This design was run with modified .lib files in place of the original ASAP7 PDK's. Gate delays, capacitances and power were changed (see the excerpt below), so these are not the results of the original ASAP7. The PDK's .lef, .gds and wire RC files are unchanged.

--- src/rtl/seq_divider.sv ---
// Sequential restoring divider: one quotient bit per cycle, fixed latency.
// Define DIV_SIGNED_EN for two's-complement operands (truncating quotient).
module seq_divider #(
    parameter int WIDTH = 32
) (
    input  logic             clk,
    input  logic             Reset,
    input  logic             start,
    input  logic [WIDTH-1:0] Dividend_in,
    input  logic [WIDTH-1:0] Divisor_in,
    output logic             busy,
    output logic             done,
    output logic             div_by_zero,
    output logic [WIDTH-1:0] Quotient_out,
    output logic [WIDTH-1:0] Remainder_out,
    output logic [1:0]       o_dbg_state
);
    localparam int CW = $clog2(WIDTH + 1);

    typedef enum logic [1:0] {
        IDLE = 2'd0,
        CALC = 2'd1,
        DONE = 2'd2
    } state_t;

    state_t           r_state;
    logic [CW-1:0]    r_cnt;
    logic [WIDTH-1:0] r_quo;
    logic [WIDTH-1:0] r_rem;
    logic [WIDTH-1:0] r_dvs;

    logic [WIDTH-1:0] w_dvd_mag;
    logic [WIDTH-1:0] w_dvs_mag;
    logic [WIDTH:0]   w_shift;
    logic [WIDTH:0]   w_diff;
    logic             w_fit;
    logic [WIDTH-1:0] w_quo_nxt;
    logic [WIDTH-1:0] w_rem_nxt;
    logic [WIDTH-1:0] w_quo_res;
    logic [WIDTH-1:0] w_rem_res;

`ifdef DIV_SIGNED_EN
    logic r_q_neg;
    logic r_r_neg;
    // Divide magnitudes, then restore signs; most-negative/-1 wraps back to itself.
    assign w_dvd_mag = Dividend_in[WIDTH-1] ? -Dividend_in : Dividend_in;
    assign w_dvs_mag = Divisor_in[WIDTH-1]  ? -Divisor_in  : Divisor_in;
    assign w_quo_res = r_q_neg ? -w_quo_nxt : w_quo_nxt;
    assign w_rem_res = r_r_neg ? -w_rem_nxt : w_rem_nxt;
`else
    assign w_dvd_mag = Dividend_in;
    assign w_dvs_mag = Divisor_in;
    assign w_quo_res = w_quo_nxt;
    assign w_rem_res = w_rem_nxt;
`endif

    // The partial remainder is always below the divisor, so a borrow out of bit WIDTH means no fit.
    assign w_shift   = {r_rem, r_quo[WIDTH-1]};
    assign w_diff    = w_shift - {1'b0, r_dvs};
    assign w_fit     = ~w_diff[WIDTH];
    assign w_rem_nxt = w_fit ? w_diff[WIDTH-1:0] : w_shift[WIDTH-1:0];
    assign w_quo_nxt = {r_quo[WIDTH-2:0], w_fit};

    assign o_dbg_state = r_state;

    always_ff @(posedge clk) begin
        if (Reset) begin
            r_state       <= IDLE;
            r_cnt         <= '0;
            r_quo         <= '0;
            r_rem         <= '0;
            r_dvs         <= '0;
            busy          <= 1'b0;
            done          <= 1'b0;
            div_by_zero   <= 1'b0;
            Quotient_out  <= '0;
            Remainder_out <= '0;
`ifdef DIV_SIGNED_EN
            r_q_neg       <= 1'b0;
            r_r_neg       <= 1'b0;
`endif
        end else begin
            case (r_state)
                IDLE: begin
                    done <= 1'b0;
                    if (start) begin
                        div_by_zero <= 1'b0;
                        r_quo       <= w_dvd_mag;
                        r_rem       <= '0;
                        r_dvs       <= w_dvs_mag;
                        r_cnt       <= CW'(WIDTH);
`ifdef DIV_SIGNED_EN
                        r_q_neg     <= Dividend_in[WIDTH-1] ^ Divisor_in[WIDTH-1];
                        r_r_neg     <= Dividend_in[WIDTH-1];
`endif
                        if (Divisor_in == '0) begin
                            r_state       <= DONE;
                            done          <= 1'b1;
                            div_by_zero   <= 1'b1;
                            Quotient_out  <= '1;
                            Remainder_out <= Dividend_in;
                        end else begin
                            r_state <= CALC;
                            busy    <= 1'b1;
                        end
                    end
                end
                CALC: begin
                    r_quo <= w_quo_nxt;
                    r_rem <= w_rem_nxt;
                    r_cnt <= r_cnt - CW'(1);
                    if (r_cnt == CW'(1)) begin
                        r_state       <= DONE;
                        busy          <= 1'b0;
                        done          <= 1'b1;
                        Quotient_out  <= w_quo_res;
                        Remainder_out <= w_rem_res;
                    end
                end
                DONE: begin
                    r_state <= IDLE;
                    done    <= 1'b0;
                end
                default: begin
                    r_state <= IDLE;
                    busy    <= 1'b0;
                    done    <= 1'b0;
                end
            endcase
        end
    end
endmodule

--- config.mk ---
export PLATFORM = asap7
export DESIGN_NAME = seq_divider
export DESIGN_NICKNAME = d
export VERILOG_FILES = /design/src/rtl/seq_divider.sv
export SDC_FILE = /design/constraint.sdc
export NUM_CORES = 1
export LEC_CHECK = 0
export ABC_AREA = 1
export BC_NLDM_LIB_FILES = /design/modified/asap7sc7p5t_AO_RVT_FF_nldm_211120.lib /design/modified/asap7sc7p5t_INVBUF_RVT_FF_nldm_220122.lib /design/modified/asap7sc7p5t_OA_RVT_FF_nldm_211120.lib /design/modified/asap7sc7p5t_SIMPLE_RVT_FF_nldm_211120.lib /design/modified/asap7sc7p5t_SEQ_RVT_FF_nldm_220123.lib
export BUFFER_PORTS_ARGS = -buffer_cell BUFx2_ASAP7_75t_R
export CAP_MARGIN = 20
export CORE_MARGIN = 2
export CORE_UTILIZATION = 35
export CORNER = BC
export DETAILED_ROUTE_END_ITERATION = 10
export MAX_ROUTING_LAYER = M5
export PLACE_DENSITY_LB_ADDON = 0.05
export SLEW_MARGIN = 20
export SYNTH_ARGS = -nofsm -noshare
export SYNTH_HDL_FRONTEND = slang
export SYNTH_SLANG_ARGS = --single-unit
--- constraint.sdc ---
# times in ps, capacitances in fF
create_clock -name clk -period 280 [get_ports clk]
set_clock_uncertainty 20 [all_clocks]
set_input_delay 14 -clock clk [delete_from_list [all_inputs] [get_ports clk]]
set_output_delay 14 -clock clk [all_outputs]
set_load 3 [all_outputs]
--- asap7_excerpts/config.mk ---
# Some lines of asap7/config.mk
# The design's config.mk overrides what is set with ?=.
export DONT_USE_CELLS          = *x1p*_ASAP7* *xp*_ASAP7*
export DONT_USE_CELLS          += SDF* ICG*
export IO_PLACER_H             ?= M4
export IO_PLACER_V             ?= M5
export MIN_ROUTING_LAYER       ?= M2
export MIN_CLK_ROUTING_LAYER   ?= M4
export MAX_ROUTING_LAYER       ?= M7
--- asap7_excerpts/tech.lef ---
# Some lines of asap7/lef/asap7_tech_1x_201209.lef
LAYER M2
  TYPE ROUTING ;
  DIRECTION HORIZONTAL ;
  WIDTH 0.018 ;
  PITCH 0.045 0.036 ;
END M2
LAYER M3
  TYPE ROUTING ;
  DIRECTION VERTICAL ;
  PITCH 0.036 ;
  WIDTH 0.018 ;
END M3
LAYER M4
  TYPE ROUTING ;
  DIRECTION HORIZONTAL ;
  PITCH 0.048 ;
  WIDTH 0.024 ;
END M4
LAYER M5
  TYPE ROUTING ;
  DIRECTION VERTICAL ;
  PITCH 0.048 ;
  WIDTH 0.024 ;
END M5
LAYER M6
  TYPE ROUTING ;
  DIRECTION HORIZONTAL ;
  PITCH 0.064 ;
  WIDTH 0.032 ;
END M6
LAYER M7
  TYPE ROUTING ;
  DIRECTION VERTICAL ;
  PITCH 0.064 ;
  WIDTH 0.032 ;
  TYPE ROUTING ;
  DIRECTION VERTICAL ;
END M7
# Some lines of asap7/lef/asap7sc7p5t_28_R_1x_220121a.lef
SITE asap7sc7p5t
  CLASS CORE ;
  SIZE 0.054 BY 0.270 ;
END asap7sc7p5t
--- asap7_excerpts/setRC.tcl ---
# Some lines of asap7/setRC.tcl
# kohm/um and fF/um, for estimates until the routed wires are extracted.
set_layer_rc -layer M2 -resistance 4.62311E-02 -capacitance 1.84542E-01
set_layer_rc -layer M3 -resistance 3.63251E-02 -capacitance 1.53955E-01
set_layer_rc -layer M4 -resistance 2.03083E-02 -capacitance 1.89434E-01
set_layer_rc -layer M5 -resistance 1.93005E-02 -capacitance 1.71593E-01
set_layer_rc -layer M6 -resistance 1.18619E-02 -capacitance 1.76146E-01
set_layer_rc -layer M7 -resistance 1.25311E-02 -capacitance 1.47030E-01
set_wire_rc -signal -resistance 3.23151E-02 -capacitance 1.73323E-01
set_wire_rc -clock -resistance 5.13971E-02 -capacitance 1.44549E-01
--- asap7_excerpts/modified/cells.lib ---
/* Modified .lib (not the original ASAP7 values) */
/* An excerpt, not the whole library; the values are the modified ones that the flow read. It holds,
   for a selection of cell families, the type with the most instances after synthesis (run 1). It
   also covers part of the worst setup path after synthesis (run 1). Delay tables are given for some
   arcs of that path, cut to the rows and columns near its slews and loads. Where several tables fit
   an arc's edges, the slowest sets its delay; tables that set no delay on this path are left out.
   Further tables are examples, with their first few index points only. Units and nominal
   conditions, the same in each file, are given once. Other cells, attributes and tables are
   omitted. */
/* /design/modified/asap7sc7p5t_AO_RVT_FF_nldm_211120.lib (modified) */
library (asap7sc7p5t_AO_RVT_FF_nldm_211120) {
  delay_model : table_lookup;
  capacitive_load_unit (1,ff);
  leakage_power_unit : "1pW";
  time_unit : "1ps";
  voltage_unit : "1V";
  nom_voltage : 0.77;
  lu_table_template (delay_template_7x7_x1) {
    variable_1 : input_net_transition;
    variable_2 : total_output_net_capacitance;
  }
  cell (AO21x1_ASAP7_75t_R) {
    area : 0.08748;
    leakage_power () {
      value : 41.8277;
    }
    pin (Y) {
      direction : output;
      function : "(A1 * A2) + (B)";
      timing () {
        related_pin : "A1";
        timing_sense : positive_unate;
        timing_type : combinational;
        cell_rise (delay_template_7x7_x1) {
          index_1 ("5, 10, 20");
          index_2 ("0.72, 1.44, 2.88");
          values ( \
            "13.1669, 15.5959, 19.9466", \
            "14.1044, 16.5374, 20.8823", \
            "15.6567, 18.1341, 22.5253" \
          );
        }
      }
    }
    pin (A1) {
      direction : input;
      capacitance : 0.706809;
      rise_capacitance : 0.706809;
      fall_capacitance : 0.697221;
    }
    pin (A2) {
      direction : input;
      capacitance : 0.722957;
      rise_capacitance : 0.722957;
      fall_capacitance : 0.722761;
    }
    pin (B) {
      direction : input;
      capacitance : 0.723288;
      rise_capacitance : 0.714573;
      fall_capacitance : 0.723288;
    }
  }
}
/* /design/modified/asap7sc7p5t_INVBUF_RVT_FF_nldm_220122.lib (modified) */
library (asap7sc7p5t_INVBUF_RVT_FF_nldm_211120) {
  lu_table_template (delay_template_7x7_x1) {
    variable_1 : input_net_transition;
    variable_2 : total_output_net_capacitance;
  }
  power_lut_template (power_template_7x7_x1) {
    variable_1 : input_transition_time;
    variable_2 : total_output_net_capacitance;
  }
  cell (BUFx12f_ASAP7_75t_R) {
    area : 0.26244;
    pin (Y) {
      direction : output;
      function : "A";
      timing () {
        related_pin : "A";
        timing_sense : positive_unate;
        timing_type : combinational;
        cell_rise (delay_template_7x7_x1) {
          index_1 ("10, 20, 40");
          index_2 ("23.04, 46.08");
          values ( \
            "22.5797, 29.7814", \
            "25.6833, 32.9009", \
            "29.9828, 37.2531" \
          );
        }
      }
    }
    pin (A) {
      direction : input;
      capacitance : 3.30422;
      rise_capacitance : 3.30422;
      fall_capacitance : 3.29808;
    }
  }
  cell (BUFx2_ASAP7_75t_R) {
    area : 0.0729;
    leakage_power () {
      value : 74.8016;
    }
    pin (Y) {
      direction : output;
      function : "A";
    }
    pin (A) {
      direction : input;
      capacitance : 0.732843;
      rise_capacitance : 0.732843;
      fall_capacitance : 0.732417;
    }
  }
  cell (INVx1_ASAP7_75t_R) {
    area : 0.04374;
    leakage_power () {
      value : 31.3116;
    }
    pin (Y) {
      direction : output;
      function : "!A";
      timing () {
        related_pin : "A";
        timing_sense : negative_unate;
        timing_type : combinational;
        cell_fall (delay_template_7x7_x1) {
          index_1 ("10, 20, 40");
          index_2 ("0.72, 1.44, 2.88");
          values ( \
            "4.96476, 6.66684, 9.55055", \
            "6.25078, 8.53457, 12.0615", \
            "7.85486, 10.934, 15.7032" \
          );
        }
      }
      internal_power () {
        related_pin : "A";
        rise_power (power_template_7x7_x1) {
          index_1 ("5, 10, 20");
          index_2 ("0.72, 1.44");
          values ( \
            "0.104596, 0.107725", \
            "0.100708, 0.102591", \
            "0.102066, 0.102802" \
          );
        }
      }
    }
    pin (A) {
      direction : input;
      capacitance : 0.663205;
      rise_capacitance : 0.663168;
      fall_capacitance : 0.663205;
    }
  }
}
/* /design/modified/asap7sc7p5t_OA_RVT_FF_nldm_211120.lib (modified) */
library (asap7sc7p5t_OA_RVT_FF_nldm_211120) {
  lu_table_template (delay_template_7x7_x1) {
    variable_1 : input_net_transition;
    variable_2 : total_output_net_capacitance;
  }
  cell (OA211x2_ASAP7_75t_R) {
    area : 0.11664;
    leakage_power () {
      value : 87.896;
    }
    pin (Y) {
      direction : output;
      function : "(A1 * B * C) + (A2 * B * C)";
      timing () {
        related_pin : "A1";
        timing_sense : positive_unate;
        timing_type : combinational;
        cell_rise (delay_template_7x7_x1) {
          index_1 ("5, 10");
          index_2 ("1.44, 2.88");
          values ( \
            "20.327, 23.3557", \
            "21.8176, 24.7459" \
          );
        }
      }
    }
    pin (A1) {
      direction : input;
      capacitance : 0.703516;
      rise_capacitance : 0.697631;
      fall_capacitance : 0.703516;
    }
    pin (A2) {
      direction : input;
      capacitance : 0.741545;
      rise_capacitance : 0.741087;
      fall_capacitance : 0.741545;
    }
    pin (B) {
      direction : input;
      capacitance : 0.568122;
      rise_capacitance : 0.568122;
      fall_capacitance : 0.559378;
    }
    pin (C) {
      direction : input;
      capacitance : 0.581439;
      rise_capacitance : 0.581439;
      fall_capacitance : 0.570885;
    }
  }
}
/* /design/modified/asap7sc7p5t_SIMPLE_RVT_FF_nldm_211120.lib (modified) */
library (asap7sc7p5t_SIMPLE_RVT_FF_nldm_250407) {
  lu_table_template (delay_template_7x7) {
    variable_1 : input_net_transition;
    variable_2 : total_output_net_capacitance;
  }
  power_lut_template (power_template_7x7) {
    variable_1 : input_transition_time;
    variable_2 : total_output_net_capacitance;
  }
  cell (AND3x1_ASAP7_75t_R) {
    area : 0.08748;
    cell_leakage_power : 39.3342;
    leakage_power () {
      value : 39.3342;
    }
    pin (Y) {
      direction : output;
      function : "(A * B * C)";
      timing () {
        related_pin : "A";
        timing_sense : positive_unate;
        timing_type : combinational;
        cell_rise (delay_template_7x7) {
          index_1 ("5, 10, 20");
          index_2 ("0.72, 1.44");
          values ( \
            "11.7051, 13.6075", \
            "12.6383, 14.5301", \
            "14.488, 16.3897" \
          );
        }
      }
    }
    pin (A) {
      direction : input;
      capacitance : 0.797053;
      rise_capacitance : 0.795955;
      fall_capacitance : 0.797053;
    }
    pin (B) {
      direction : input;
      capacitance : 0.747185;
      rise_capacitance : 0.747185;
      fall_capacitance : 0.733557;
    }
    pin (C) {
      direction : input;
      capacitance : 0.787409;
      rise_capacitance : 0.787409;
      fall_capacitance : 0.772843;
    }
  }
  cell (FAx1_ASAP7_75t_R) {
    area : 0.20412;
    pin (CON) {
      direction : output;
      function : "(!A * !B) + (!A * !CI) + (!B * !CI)";
      timing () {
        related_pin : "CI";
        timing_sense : negative_unate;
        timing_type : combinational;
        when : "(!A * B)";
        cell_rise (delay_template_7x7) {
          index_1 ("10, 20");
          index_2 ("1.44, 2.88");
          values ( \
            "18.6194, 26.1688", \
            "21.653, 29.2101" \
          );
        }
      }
    }
    pin (SN) {
      direction : output;
      function : "(A * B * !CI) + (A * !B * CI) + (!A * B * CI) + (!A * !B * !CI)";
    }
    pin (A) {
      direction : input;
      capacitance : 2.65626;
      rise_capacitance : 2.65626;
      fall_capacitance : 2.65382;
    }
    pin (B) {
      direction : input;
      capacitance : 2.91457;
      rise_capacitance : 2.91032;
      fall_capacitance : 2.91457;
    }
    pin (CI) {
      direction : input;
      capacitance : 2.14668;
      rise_capacitance : 2.14375;
      fall_capacitance : 2.14668;
    }
  }
  cell (MAJx2_ASAP7_75t_R) {
    area : 0.13122;
    cell_leakage_power : 101.935;
    leakage_power () {
      value : 101.935;
    }
    pin (Y) {
      direction : output;
      function : "(A * B) + (A * C) + (B * C)";
    }
    pin (A) {
      direction : input;
      capacitance : 0.858116;
      rise_capacitance : 0.858116;
      fall_capacitance : 0.857718;
    }
    pin (B) {
      direction : input;
      capacitance : 1.62591;
      rise_capacitance : 1.61155;
      fall_capacitance : 1.62591;
    }
    pin (C) {
      direction : input;
      capacitance : 1.40018;
      rise_capacitance : 1.39686;
      fall_capacitance : 1.40018;
    }
  }
  cell (NAND2x1_ASAP7_75t_R) {
    area : 0.08748;
    cell_leakage_power : 56.9578;
    leakage_power () {
      value : 56.9578;
    }
    pin (Y) {
      direction : output;
      function : "(!A) + (!B)";
      timing () {
        related_pin : "A";
        timing_sense : negative_unate;
        timing_type : combinational;
        cell_rise (delay_template_7x7) {
          index_1 ("5, 10");
          index_2 ("2.88, 5.76");
          values ( \
            "9.14503, 14.2677", \
            "10.269, 15.4105" \
          );
        }
      }
      internal_power () {
        related_pin : "B";
        rise_power (power_template_7x7) {
          index_1 ("5, 10, 20");
          index_2 ("0.72, 1.44, 2.88");
          values ( \
            "0.178704, 0.195382, 0.210641", \
            "0.162989, 0.177458, 0.194288", \
            "0.157433, 0.166089, 0.177702" \
          );
        }
      }
    }
    pin (A) {
      direction : input;
      capacitance : 1.12214;
      rise_capacitance : 1.12214;
      fall_capacitance : 1.08712;
    }
    pin (B) {
      direction : input;
      capacitance : 1.12377;
      rise_capacitance : 1.1221;
      fall_capacitance : 1.12377;
    }
  }
  cell (NAND3x1_ASAP7_75t_R) {
    area : 0.16038;
    pin (Y) {
      direction : output;
      function : "(!A) + (!B) + (!C)";
      timing () {
        related_pin : "C";
        timing_sense : negative_unate;
        timing_type : combinational;
        cell_fall (delay_template_7x7) {
          index_1 ("40, 80");
          index_2 ("0.72, 1.44");
          values ( \
            "6.50202, 7.79344", \
            "6.93021, 8.62752" \
          );
        }
      }
    }
    pin (A) {
      direction : input;
      capacitance : 1.47751;
      rise_capacitance : 1.47292;
      fall_capacitance : 1.47751;
    }
    pin (B) {
      direction : input;
      capacitance : 1.43724;
      rise_capacitance : 1.43724;
      fall_capacitance : 1.39056;
    }
    pin (C) {
      direction : input;
      capacitance : 1.38675;
      rise_capacitance : 1.38675;
      fall_capacitance : 1.33506;
    }
  }
  cell (NOR2x1_ASAP7_75t_R) {
    area : 0.08748;
    cell_leakage_power : 24.3126;
    leakage_power () {
      value : 24.3126;
    }
    pin (Y) {
      direction : output;
      function : "(!A * !B)";
      timing () {
        related_pin : "A";
        timing_sense : negative_unate;
        timing_type : combinational;
        cell_rise (delay_template_7x7) {
          index_1 ("5, 10, 20");
          index_2 ("0.72, 1.44, 2.88");
          values ( \
            "6.6585, 8.51233, 12.1382", \
            "7.85451, 9.76751, 13.4115", \
            "9.39535, 11.6762, 15.7253" \
          );
        }
      }
    }
    pin (A) {
      direction : input;
      capacitance : 1.13302;
      rise_capacitance : 1.09486;
      fall_capacitance : 1.13302;
    }
    pin (B) {
      direction : input;
      capacitance : 1.14836;
      rise_capacitance : 1.14836;
      fall_capacitance : 1.14632;
    }
  }
  cell (OR2x2_ASAP7_75t_R) {
    area : 0.08748;
    cell_leakage_power : 55.5355;
    leakage_power () {
      value : 55.5355;
    }
    pin (Y) {
      direction : output;
      function : "(A) + (B)";
      timing () {
        related_pin : "A";
        timing_sense : positive_unate;
        timing_type : combinational;
        cell_rise (delay_template_7x7) {
          index_1 ("5, 10, 20");
          index_2 ("1.44, 2.88, 5.76");
          values ( \
            "10.8556, 12.6456, 15.8012", \
            "12.0417, 13.8271, 16.9886", \
            "14.2773, 16.0626, 19.2157" \
          );
        }
      }
    }
    pin (A) {
      direction : input;
      capacitance : 0.72339;
      rise_capacitance : 0.707504;
      fall_capacitance : 0.72339;
    }
    pin (B) {
      direction : input;
      capacitance : 0.720773;
      rise_capacitance : 0.720773;
      fall_capacitance : 0.720053;
    }
  }
  cell (XNOR2x2_ASAP7_75t_R) {
    area : 0.16038;
    cell_leakage_power : 78.7262;
    leakage_power () {
      value : 78.7262;
    }
    pin (Y) {
      direction : output;
      function : "(A * B) + (!A * !B)";
      timing () {
        related_pin : "A";
        timing_sense : non_unate;
        timing_type : combinational;
        cell_rise (delay_template_7x7) {
          index_1 ("5, 10");
          index_2 ("1.44, 2.88");
          values ( \
            "23.6382, 26.2231", \
            "24.9554, 27.5464" \
          );
        }
      }
    }
    pin (A) {
      direction : input;
      capacitance : 1.11471;
      rise_capacitance : 1.1081;
      fall_capacitance : 1.11471;
    }
    pin (B) {
      direction : input;
      capacitance : 1.04477;
      rise_capacitance : 1.04477;
      fall_capacitance : 0.945764;
    }
  }
}
/* /design/modified/asap7sc7p5t_SEQ_RVT_FF_nldm_220123.lib (modified) */
library (asap7sc7p5t_SEQ_RVT_FF_nldm_220123) {
  lu_table_template (delay_template_7x7) {
    variable_1 : input_net_transition;
    variable_2 : total_output_net_capacitance;
  }
  power_lut_template (passive_power_template_7x1) {
    variable_1 : input_transition_time;
  }
  cell (DFFHQNx1_ASAP7_75t_R) {
    area : 0.2916;
    leakage_power () {
      value : 120.558;
    }
    pin (QN) {
      direction : output;
      function : "IQN";
      timing () {
        related_pin : "CLK";
        timing_sense : non_unate;
        timing_type : rising_edge;
        cell_rise (delay_template_7x7) {
          index_1 ("5, 10, 20");
          index_2 ("2.88, 5.76");
          values ( \
            "35.3023, 42.8691", \
            "36.5799, 44.1637", \
            "38.7367, 46.3047" \
          );
        }
      }
    }
    pin (CLK) {
      direction : input;
      capacitance : 0.574211;
      rise_capacitance : 0.569194;
      fall_capacitance : 0.574211;
      internal_power () {
        when : "(!D * !QN)";
        fall_power (passive_power_template_7x1) {
          index_1 ("5, 10, 20");
          values ( \
            "0.416065, 0.412706, 0.409717" \
          );
        }
      }
    }
    pin (D) {
      direction : input;
      capacitance : 0.683485;
      rise_capacitance : 0.683485;
      fall_capacitance : 0.681182;
    }
    ff (IQN,IQNN) {
      clocked_on : "CLK";
      next_state : "!D";
    }
  }
}
The following results are with the modified .lib, not the original.
Use of the excerpt's cells after synthesis (run 1)
{ "synth_cells_by_type": {"columns": ["cell", "count", "area_um2"], "rows": [
  ["NAND2x1", 626, 54.762],
  ["INVx1", 278, 12.160],
  ["DFFHQNx1", 171, 49.864],
  ["NAND3x1", 167, 26.783],
  ["OA211x2", 63, 7.348],
  ["BUFx2", 49, 3.572],
  ["AND3x1", 40, 3.499],
  ["NOR2x1", 22, 1.925],
  ["AO21x1", 12, 1.050],
  ["XNOR2x2", 10, 1.604],
  ["OR2x2", 10, 0.875],
  ["BUFx12f", 3, 0.787],
  ["MAJx2", 2, 0.262],
  ["FAx1", 1, 0.204],
  ["other types (22)", 279, 30.982],
  ["total", 1733, 195.678]
]} }

Slew, load and delay along the worst setup path after synthesis (run 1)
Ideal clock, no wire load.
{ "synth_launch": {"kind": "flip-flop to flip-flop", "launch_clock_arrival_ps": 0.0} }
{ "synth_arcs": {"columns": ["cell", "arc", "edges", "in_slew_ps", "load_cap_fF", "arc_delay_ps"], "rows": [
  ["DFFHQNx1", "CLK -> QN", "rise -> rise", 0.0, 2.90, 34.1],
  ["INVx1", "A -> Y", "rise -> fall", 21.6, 1.12, 7.7],
  ["NAND2x1", "B -> Y", "fall -> rise", 9.1, 1.79, 7.1],
  ["INVx1", "A -> Y", "rise -> fall", 13.0, 2.15, 8.7],
  ["FAx1", "CI -> CON", "fall -> rise", 11.3, 2.50, 24.6],
  ["NAND3x1", "C -> Y", "rise -> fall", 44.7, 1.09, 7.2],
  ["NAND2x1", "A -> Y", "fall -> rise", 8.6, 3.19, 10.5],
  ["NAND2x1", "B -> Y", "rise -> fall", 16.2, 2.31, 7.6],
  ["NAND2x2", "B -> Y", "fall -> rise", 10.2, 3.29, 7.2],
  ["NAND2x1", "B -> Y", "rise -> fall", 10.3, 2.31, 6.7],
  ["NAND2x2", "B -> Y", "fall -> rise", 9.3, 4.47, 8.1],
  ["NAND2x2", "B -> Y", "rise -> fall", 12.6, 2.60, 5.6],
  ["NAND2x1", "B -> Y", "fall -> rise", 7.0, 2.31, 7.6],
  ["NAND2x2", "B -> Y", "rise -> fall", 12.7, 5.32, 7.7],
  ["NAND2x2", "B -> Y", "fall -> rise", 10.9, 14.33, 17.3],
  ["BUFx12f", "A -> Y", "rise -> rise", 32.7, 29.96, 30.6],
  ["NAND3x2", "A -> Y", "rise -> fall", 26.7, 2.78, 7.3],
  ["NAND3x1", "B -> Y", "fall -> rise", 10.4, 1.12, 8.1],
  ["NAND2x1", "B -> Y", "rise -> fall", 11.5, 1.28, 5.3],
  ["INVx2", "A -> Y", "fall -> rise", 7.4, 0.68, 3.7]
]} }
{ "synth_capture": {"t_arrival_ps": 222.7, "t_required_ps": 247.8, "setup_slack_ps": 25.0} }

The following results are with the modified .lib, not the original.
==> results.py, run 1 <==
metrics = {
    "drt": {
        "first_iter_violations": 177,
        "m2_length_um": 2230,
        "ant_nets": 0,
        "dr_total_vias": 14400,
        "wl_m4_um": 258,
        "vias_per_cell": 6.08,
        "highest_layer": "M5",
        "dr.pass1.iters": 4,
        "route.m3.wl_um": 2180,
        "wire_per_inst_um": 2.06,
        "routed_wl_um": 4880,
        "drcViolationCount": 0,
    },
    "global_routing": {
        "grt_max_degree": 96,
        "grt-ovfl-total": 0,
        "first_global_vias": 14000,
        "grt_pass1_wl_um": 7500,
        "grt_use_total_pct": 10.2,
    },
    "clock_network": {
        "clkTransAtPathRegs_ps": 16,
        "cts_root_buffer": "BUFx8",
        "htree_levels": 4,
        "clkLatencyLatePin_ps": 92,
        "cts_buffer_depth": 2,
        "cts_buffers": 17,
        "cts_tree": "done",
        "cts_sinks": 171,
    },
    "sta": {
        "slew_viol_final": 0,
        "finalCriticalPeriod_ps": 276,
        "maxSlewHeadroom_pct": 51.4,
        "fin_hold_ws_ps": 5.66,
        "final-hold-violation-count": 0,
        "fin_crit_sh_pct": 98.5,
        "setup_viol": 0,
        "worst_pin_slew_ps": 156,
        "clock.fmax_ghz": 3.63,
        "rsz0062_at_grt": "true",
    },
    "critical_path": {
        "critPathLaunch": "Divisor_in[27]",
        "ff2ff_setup_slack_ps": 8,
        "timing.rr.start": "r_quo[31]",
        "critical_path_class": "primary input to register",
        "critPathArrivalTime_ps": 333,
        "crit_required_ps": 337,
        "cp-start-kind": "primary input",
        "endpoint_kind": "register",
        "crit_fanout": 22,
    },
    "job": {
        "max_cap_viol_count": 0,
    },
    "pwr": {
        "p_leak_nw": 131,
        "vdd_drop_max_uv": 5300,
        "power_density_mw_per_mm2": 12300,
    },
    "final_layout": {
        "areaGrowthSynthToFinish_pct": 23.9,
        "drive_gt1_share_pct": 37.3,
        "multi_input_area_um2": 121,
        "num-nets-final": 2256,
        "register_area_um2": 49.9,
        "utilization_pct": 44.3,
        "fillCellCount": 2933,
        "diodes": 0,
    },
    "status": {
        "status": "finished, final reports clean",
    },
    "synth": {
        "syn_inst": 1733,
        "synth_nets": 1801,
        "synth_compound_area_share_pct": 7.27,
        "ys_warn_count": 1,
        "synth-simple-area-share_pct": 52.9,
        "synth_area_per_cell_um2": 0.113,
        "synthArstFlopShare_pct": 0,
        "syn_area_um2": 196,
        "synth_comb_area_leader": "simple AND/OR/NAND/NOR gates",
        "synth-main-ff-cell": "DFFHQNx1",
        "synth-seq-cells": 171,
        "ys_seq_area_share_pct": 25.5,
        "synth_cell_types": 36,
        "synth_xor_area_share_pct": 1.40,
        "synthAdderAreaFrac_pct": 0.238,
    },
    "floorplanning": {
        "core_area_um2": 547,
        "fp.dieArea_um2": 764,
        "fp.dieH_um": 27.6,
        "ios": 136,
        "fp.dieW_um": 27.6,
        "start_util_pct": 35.8,
        "rows": 86,
    },
    "hold_path": {
        "min_from": "Dividend_in[14]",
        "hold_path.class": "primary input to register",
    },
    "placement": {
        "globalplace.congestion": 0.607,
        "dp_hpwl_um": 3630,
        "io_buffers": 135,
    },
}
worst paths after layout:
check,endpoint,depth (start not counted)
max reg2reg,r_rem[15],18
min reg2reg,Quotient_out[6],2
min,Remainder_out[14],11
max,Remainder_out[24],18
cells in the mapped netlist, drive strengths merged (2+ instances only):
cell type / number / area share, %
AO21: 12 / 0.54
OR4: 8 / 0.42
NAND2: 653 / 30
DFFHQN: 171 / 25
OR2: 10 / 0.45
NAND3: 187 / 17
XOR2: 6 / 0.49
XNOR2: 11 / 0.91
OR5: 2 / 0.12
OAI21: 47 / 2.8
OA211: 63 / 3.8
BUF: 71 / 3.4
AO32: 2 / 0.12
AND4: 2 / 0.10
MAJ: 2 / 0.13
OR3: 2 / 0.089
INV: 376 / 9.3
AND3: 40 / 1.8
AND2: 37 / 1.8
NOR2: 28 / 1.4
cells in the final DEF (no fill, tap or decap), drive strengths merged:
master and instances:
OAI21 47, OR4 8, XNOR2 11, NAND2 653
OA211 63, INV 378, AO21 12, AND4 2
BUF 528, NOR2 28, AO32 2, NAND3 187
AND3 40, NOR3 1, AND2 37, OR3 2
XOR2 6, MAJ 2, CKINVDC 8, DFFHQN 171
AOI21 1, OR2 10, OR5 2, FA 1
repair_timing:
item,CTS,global route
hold buffers,340,0
endpoints found under the setup margin,0,26
setup buffers,0,2
resized for setup,0,3
endpoints found under the hold margin,143,0
power by group:
part	switching, mW	internal, mW	total [mW]
clock	0.541	0.581	1.12
combinational	0.762	0.396	1.16
sequential	0.108	0.607	0.715
total	1.41	1.58	2.99
cell type report:
class,instances,area share (%)
Clock buffer,21,2.83
Sequential cell,171,20.6
Timing Repair Buffer,507,15.9
Tap cell,172,2.07
Clock inverter,10,1.14
Multi-Input combinational cell,1115,50.0
Inverter,376,7.49
per-layer routing:
metal,global-route usage [%],vias up
M3,14.6,417
M7,-,-
M1,-,6099
M4,2.47,124
M5,2.56,0
M2,18.6,7774
M6,-,0
worst max-delay path: stages:
cell and delay (ps):
BUFx2 14, BUFx2 16, BUFx2 17, BUFx2 17, BUFx2 18, OR4x1 21, OR5x1 24, BUFx2 20
OR3x1 23, NAND2x1 15, BUFx3 51, NAND3x1 7, BUFx2 19, INVx1 5, BUFx2 16, NAND3x1 6
NAND2x1 6, INVx2 4
cell families (layout without fill, tap and decap cells):
| family | Yosys count | after routing |
|---|---|---|
| buffers and inverters | 447 | 914 |
| adder cells (fa/ha/maj) | 3 | 3 |
| AO/OA/AOI/OAI | 125 | 125 |
| AND/OR/NAND/NOR | 970 | 970 |
| XOR/XNOR | 17 | 17 |
| flip-flops | 171 | 171 |
through the flow:
step	setup WS (ps)	instances	TNS (ps)	total power, mW	instance area [µm²]
6_report	4.30	2372	0	2.99	242
5_1_grt	-2.95	2372	-22.4	3.12	242
4_1_cts	4.33	2370	0	3.02	242
3_5_place_dp	10.3	1999	0	1.78	208
3_3_place_gp	13.5	1999	0	1.78	208
2_1_floorplan	25.0	1733	0	1.60	196
state kept, by name, summed over array words and instances (netlist names):
| name | flops |
|---|---|
| r_cnt | 6 |
| Quotient_out | 32 |
| div_by_zero | 1 |
| r_rem | 32 |
| busy | 1 |
| Remainder_out | 32 |
| o_dbg_state | 2 |
| r_dvs | 32 |
| r_quo | 32 |
| done | 1 |
Power figures use the tool's default switching activity.
==> run 2, diff against run 1 <==
- clock period: 280 -> 281 ps (I/O delays scaled with it)
The following results are with the modified .lib, not the original.
==> results.py, run 2 (synthesis results as in run 1) <==
metrics = {
    "critical_path": {
        "cp-start-kind": "primary input",
        "critical_path_class": "primary input to register",
        "cpPeakStageDelay_ps": 42,
        "cpMostUsedCell": "BUFx2",
        "cp.depth": 18,
        "critPathLaunch": "Divisor_in[26]",
        "crit_fanout": 22,
        "cpLargestDelayFamily": "buffers and inverters",
        "crit_required_ps": 340,
        "critPathArrivalTime_ps": 331,
        "endpoint_kind": "register",
        "crit_chain": "BUFx2 -> BUFx2 -> BUFx2 -> BUFx2 -> BUFx2 -> OR4x1 -> OR5x1 -> BUFx2 -> OR3x1 -> NAND2x1 -> BUFx4f -> NAND3x1 -> BUFx2 -> INVx1 -> BUFx2 -> NAND3x1 -> NAND2x1 -> INVx2",
        "cp_slowest_cell": "BUFx4f",
        "timing.rr.start": "r_dvs[0]",
        "cp.buffers_inverters": 11,
        "r2r.worst_path.cells": 19,
        "r2r_end": "r_rem[18]",
        "ff2ff_setup_slack_ps": 10,
    },
    "floorplanning": {
        "fp.dieW_um": 27.6,
        "ios": 136,
        "start_util_pct": 35.8,
        "fp.dieH_um": 27.6,
        "rows": 86,
        "fp.dieArea_um2": 764,
        "core_area_um2": 547,
    },
    "final_layout": {
        "final_common_cell": "NAND2x1",
        "diodes": 0,
        "mostFrequentLayoutCells": "625 x NAND2x1, 481 x BUFx2, 278 x INVx1, 171 x DFFHQNx1, 167 x NAND3x1",
        "drive_gt1_share_pct": 37.5,
        "utilization_pct": 44.3,
        "num-nets-final": 2263,
        "finalNonFillerCells": 2380,
        "areaGrowthSynthToFinish_pct": 23.9,
    },
    "global_routing": {
        "grt_pass1_wl_um": 7430,
        "grt_use_total_pct": 10.1,
        "first_global_vias": 13900,
        "grt-ovfl-total": 0,
        "grt_max_degree": 96,
    },
    "clock_network": {
        "cts_root_buffer": "BUFx8",
        "cts_sinks": 171,
        "clkTransAtPathRegs_ps": 16,
        "htree_levels": 4,
        "cts_tree": "done",
        "clkLatencyLatePin_ps": 91,
        "cts_buffers": 17,
        "cts_buffer_depth": 2,
    },
    "drt": {
        "dr_total_vias": 14300,
        "dr.pass1.iters": 4,
        "routed_wl_um": 4850,
        "ant_nets": 0,
        "vias_per_cell": 6.02,
        "drcViolationCount": 0,
        "first_iter_violations": 177,
        "wire_per_inst_um": 2.04,
    },
    "hold_path": {
        "min_from": "Dividend_in[31]",
        "hold_path.class": "primary input to register",
        "hold_end": "Remainder_out[31]",
        "whs_path_depth": 11,
    },
    "placement": {
        "globalplace.congestion": 0.611,
        "placed_cells": 2001,
        "io_buffers": 135,
        "dp_hpwl_um": 3630,
    },
    "job": {
        "max_cap_viol_count": 0,
    },
    "sta": {
        "rsz0062_at_grt": "false",
        "fin_crit_sh_pct": 96.7,
        "slew_viol_final": 0,
        "tns_ps": 0,
        "maxSlewHeadroom_pct": 52.6,
        "setup_viol": 0,
        "finalCriticalPeriod_ps": 272,
        "worst_pin_slew_ps": 152,
        "final-hold-violation-count": 0,
        "clock.fmax_ghz": 3.68,
    },
    "pwr": {
        "power_density_mw_per_mm2": 12000,
        "vdd_drop_max_uv": 4770,
        "p_leak_nw": 131,
    },
    "status": {
        "status": "finished, final reports clean",
    },
}
-- run 2: where the power goes --
part           internal, mW  switching (mW)
registers             0.605           0.108
logic                 0.396           0.759
clock network         0.511           0.535
-- run 2: how the worst max path moves through the flow --
stage	slack, ps	end
2_1_floorplan	26	r_rem[21]
3_3_place_gp	15	r_rem[12]
3_5_place_dp	10	Remainder_out[11]
4_1_cts	7	r_rem[12]
5_1_grt	0.4	r_rem[18]
6_report	9	Remainder_out[27]
-- run 2: stage by stage --
step / setup slack [ps] / cell area (µm²) / total power, mW / hold WS [ps]
after floorplan: 26.0 / 196 / 1.59 / -1.12
after global placement: 15.1 / 208 / 1.77 / 15.0
after detailed placement: 10.0 / 208 / 1.77 / 14.8
after CTS: 7.38 / 242 / 2.94 / 0.140
after global routing: 0.351 / 242 / 3.03 / 1.51
final: 9.16 / 242 / 2.91 / 3.21
-- run 2: worst min-delay path: stages --
cell,delay (ps)
BUFx2,13
BUFx2,16
BUFx2,17
NAND2x1,6
BUFx2,19
NAND3x1,5
BUFx2,15
INVx1,6
NAND3x1,5
NAND2x1,4
INVx1,4
-- run 2: what timing repair did --
item,in CTS,in global routing
hold buffers,345,1
setup buffers,0,1
gates resized for setup,0,3
hold endpoints to repair,130,1
endpoints found under the setup margin,0,7
-- run 2: final cells by class --
| class | instances | area (µm²) |
|---|---|---|
| clock buffer | 19 | 5.98 |
| clock inverter | 13 | 3.08 |
| fill | 2927 | 304 |
| inverter | 376 | 18.1 |
| multi-input combinational | 1115 | 121 |
| sequential | 171 | 49.9 |
| tap | 172 | 5.02 |
| timing repair buffer | 514 | 39.2 |
-- run 2: layer usage --
metal / global-route usage (%) / wire length [µm] / part of all wire [%] / up-vias
M5: 2.41 / 187 / 3.9 / 0
M6: - / 0 / 0 / 0
M2: 18.5 / 2210 / 46 / 7653
M4: 2.23 / 246 / 5.1 / 129
M1: - / - / - / 6114
M3: 14.7 / 2200 / 45 / 431
M7: - / 0 / 0 / -
==> run 3, diff against run 2 <==
- MAX_ROUTING_LAYER: M5 -> unset
The following results are with the modified .lib, not the original.
==> results.py, run 3 (synthesis results as in run 1) <==
metrics = {
    "status": {
        "status": "finished, final reports clean",
    },
    "floorplanning": {
        "fp.dieArea_um2": 764,
        "start_util_pct": 35.8,
        "core_area_um2": 547,
        "fp.dieW_um": 27.6,
        "rows": 86,
        "ios": 136,
        "fp.dieH_um": 27.6,
    },
    "sta": {
        "clock.fmax_ghz": 3.71,
        "finalCriticalPeriod_ps": 269,
        "maxSlewHeadroom_pct": 44.7,
        "final-hold-violation-count": 0,
        "worst_pin_slew_ps": 177,
        "slew_viol_final": 0,
        "fin_hold_ws_ps": 4.35,
        "tns_ps": 0,
        "fin_crit_sh_pct": 95.9,
        "setup_viol": 0,
        "rsz0062_at_grt": "false",
    },
    "clock_network": {
        "cts_buffers": 17,
        "cts_setup_buffers": 0,
        "clkTransAtPathRegs_ps": 21,
        "cts_tree": "done",
        "htree_levels": 4,
        "clkLatencyLatePin_ps": 92,
        "cts_sinks": 171,
        "cts_root_buffer": "BUFx8",
        "cts_buffer_depth": 2,
    },
    "drt": {
        "drcViolationCount": 0,
        "m2_length_um": 2270,
        "ant_nets": 0,
        "route.m3.wl_um": 2200,
        "wire_per_inst_um": 2.07,
        "wl_m4_um": 251,
        "dr_total_vias": 14400,
        "routed_wl_um": 4900,
        "dr.pass1.iters": 3,
        "first_iter_violations": 168,
        "vias_per_cell": 6.07,
    },
    "global_routing": {
        "grt_pass1_wl_um": 7500,
        "grt_max_degree": 96,
        "grt_use_total_pct": 7.80,
        "grt-ovfl-total": 0,
        "first_global_vias": 14000,
    },
    "pwr": {
        "p_leak_nw": 130,
        "vdd_drop_max_uv": 5720,
        "finalPower_mw": 2.93,
        "power_density_mw_per_mm2": 12100,
    },
    "final_layout": {
        "mostFrequentLayoutCells": "625 x NAND2x1, 472 x BUFx2, 279 x INVx1, 171 x DFFHQNx1, 167 x NAND3x1",
        "diodes": 0,
        "final_common_cell": "NAND2x1",
        "areaGrowthSynthToFinish_pct": 23.5,
        "num-nets-final": 2253,
        "finalNonFillerCells": 2370,
        "drive_gt1_share_pct": 37.2,
    },
    "critical_path": {
        "endpoint_kind": "register",
        "crit_chain": "INVx1 -> NAND2x1 -> INVx1 -> FAx1 -> NAND3x1 -> NAND2x1 -> NAND2x1 -> NAND2x2 -> NAND2x1 -> NAND2x2 -> NAND2x2 -> NAND2x1 -> NAND2x2 -> NAND2x2 -> BUFx4f -> NAND3x1 -> NAND3x1 -> NAND2x1 -> INVx2",
        "cp_slowest_cell": "DFFHQNx1",
        "critPathArrivalTime_ps": 320,
        "cp-start-kind": "register",
        "crit_required_ps": 332,
        "cpLargestDelayFamily": "simple AND/OR/NAND/NOR gates",
        "critical_path_class": "register to register",
        "cp.buffers_inverters": 4,
        "cpPeakStageDelay_ps": 39,
        "cpMostUsedCell": "NAND2x1",
        "crit_fanout": 6,
    },
    "placement": {
        "placed_cells": 2001,
        "globalplace.congestion": 0.560,
        "io_buffers": 135,
        "dp_hpwl_um": 3640,
    },
    "hold_path": {
        "hold_path.class": "primary input to register",
    },
    "job": {
        "max_cap_viol_count": 0,
    },
}
## run 3: worst register-to-register path, stage delays in order, from the launching register on
cell	delay, ps
DFFHQNx1	39
INVx1	8
NAND2x1	8
INVx1	9
FAx1	26
NAND3x1	8
NAND2x1	11
NAND2x1	8
NAND2x2	8
NAND2x1	8
NAND2x2	9
NAND2x2	6
NAND2x1	8
NAND2x2	8
NAND2x2	12
BUFx4f	30
NAND3x1	11
NAND3x1	11
NAND2x1	6
INVx2	5
## run 3: where the power goes
| part | switching (mW) | internal (mW) | leakage (nW) | total, mW |
|---|---|---|---|---|
| sequential | 0.107 | 0.605 | 22.2 | 0.712 |
| clock | 0.539 | 0.530 | 6.71 | 1.07 |
| combinational | 0.759 | 0.391 | 101 | 1.15 |
## run 3: routing by layer
metal | GRT usage, % | share of wire [%] | vias up
M4 | 2.21 | 5.1 | 120
M6 | 0 | 0 | 0
M7 | 0 | 0 | -
M3 | 14.6 | 45 | 428
M2 | 18.9 | 46 | 7746
M1 | - | - | 6094
M5 | 2.25 | 3.6 | 4
## run 3: final timing paths
| check | from | end | slack (ps) | cells past startpoint |
|---|---|---|---|---|
| max | r_dvs[0] | r_rem[11] | 12 | 19 |
| max reg2reg | r_dvs[0] | r_rem[11] | 12 | 19 |
| min reg2reg | r_quo[0] | Quotient_out[1] | 11 | 2 |
| min | Dividend_in[5] | r_quo[5] | 4 | 8 |
## run 3: timing repair
item,CTS,global route
setup endpoints to repair,0,1
hold endpoints to repair,131,0
resized for setup,0,1
hold buffers,337,0
## run 3: stage by stage
stage / utilization, % / area (µm²) / setup slack (ps)
after detailed placement: 38.0 / 208 / 10.6
final: 44.2 / 242 / 11.6
after CTS: 44.2 / 242 / 7.48
after global placement: 38.0 / 208 / 15.2
after global routing: 44.2 / 242 / 2.33
after floorplan: - / 196 / 26.0
## run 3: cell type report
class                           count  area [µm²]
Sequential cell                   171        49.9
Fill cell                        2985         305
Inverter                          376        18.1
Tap cell                          172        5.02
Clock inverter                     13        3.03
Timing Repair Buffer              504        38.3
Clock buffer                       19        6.18
Multi-Input combinational cell   1115         121
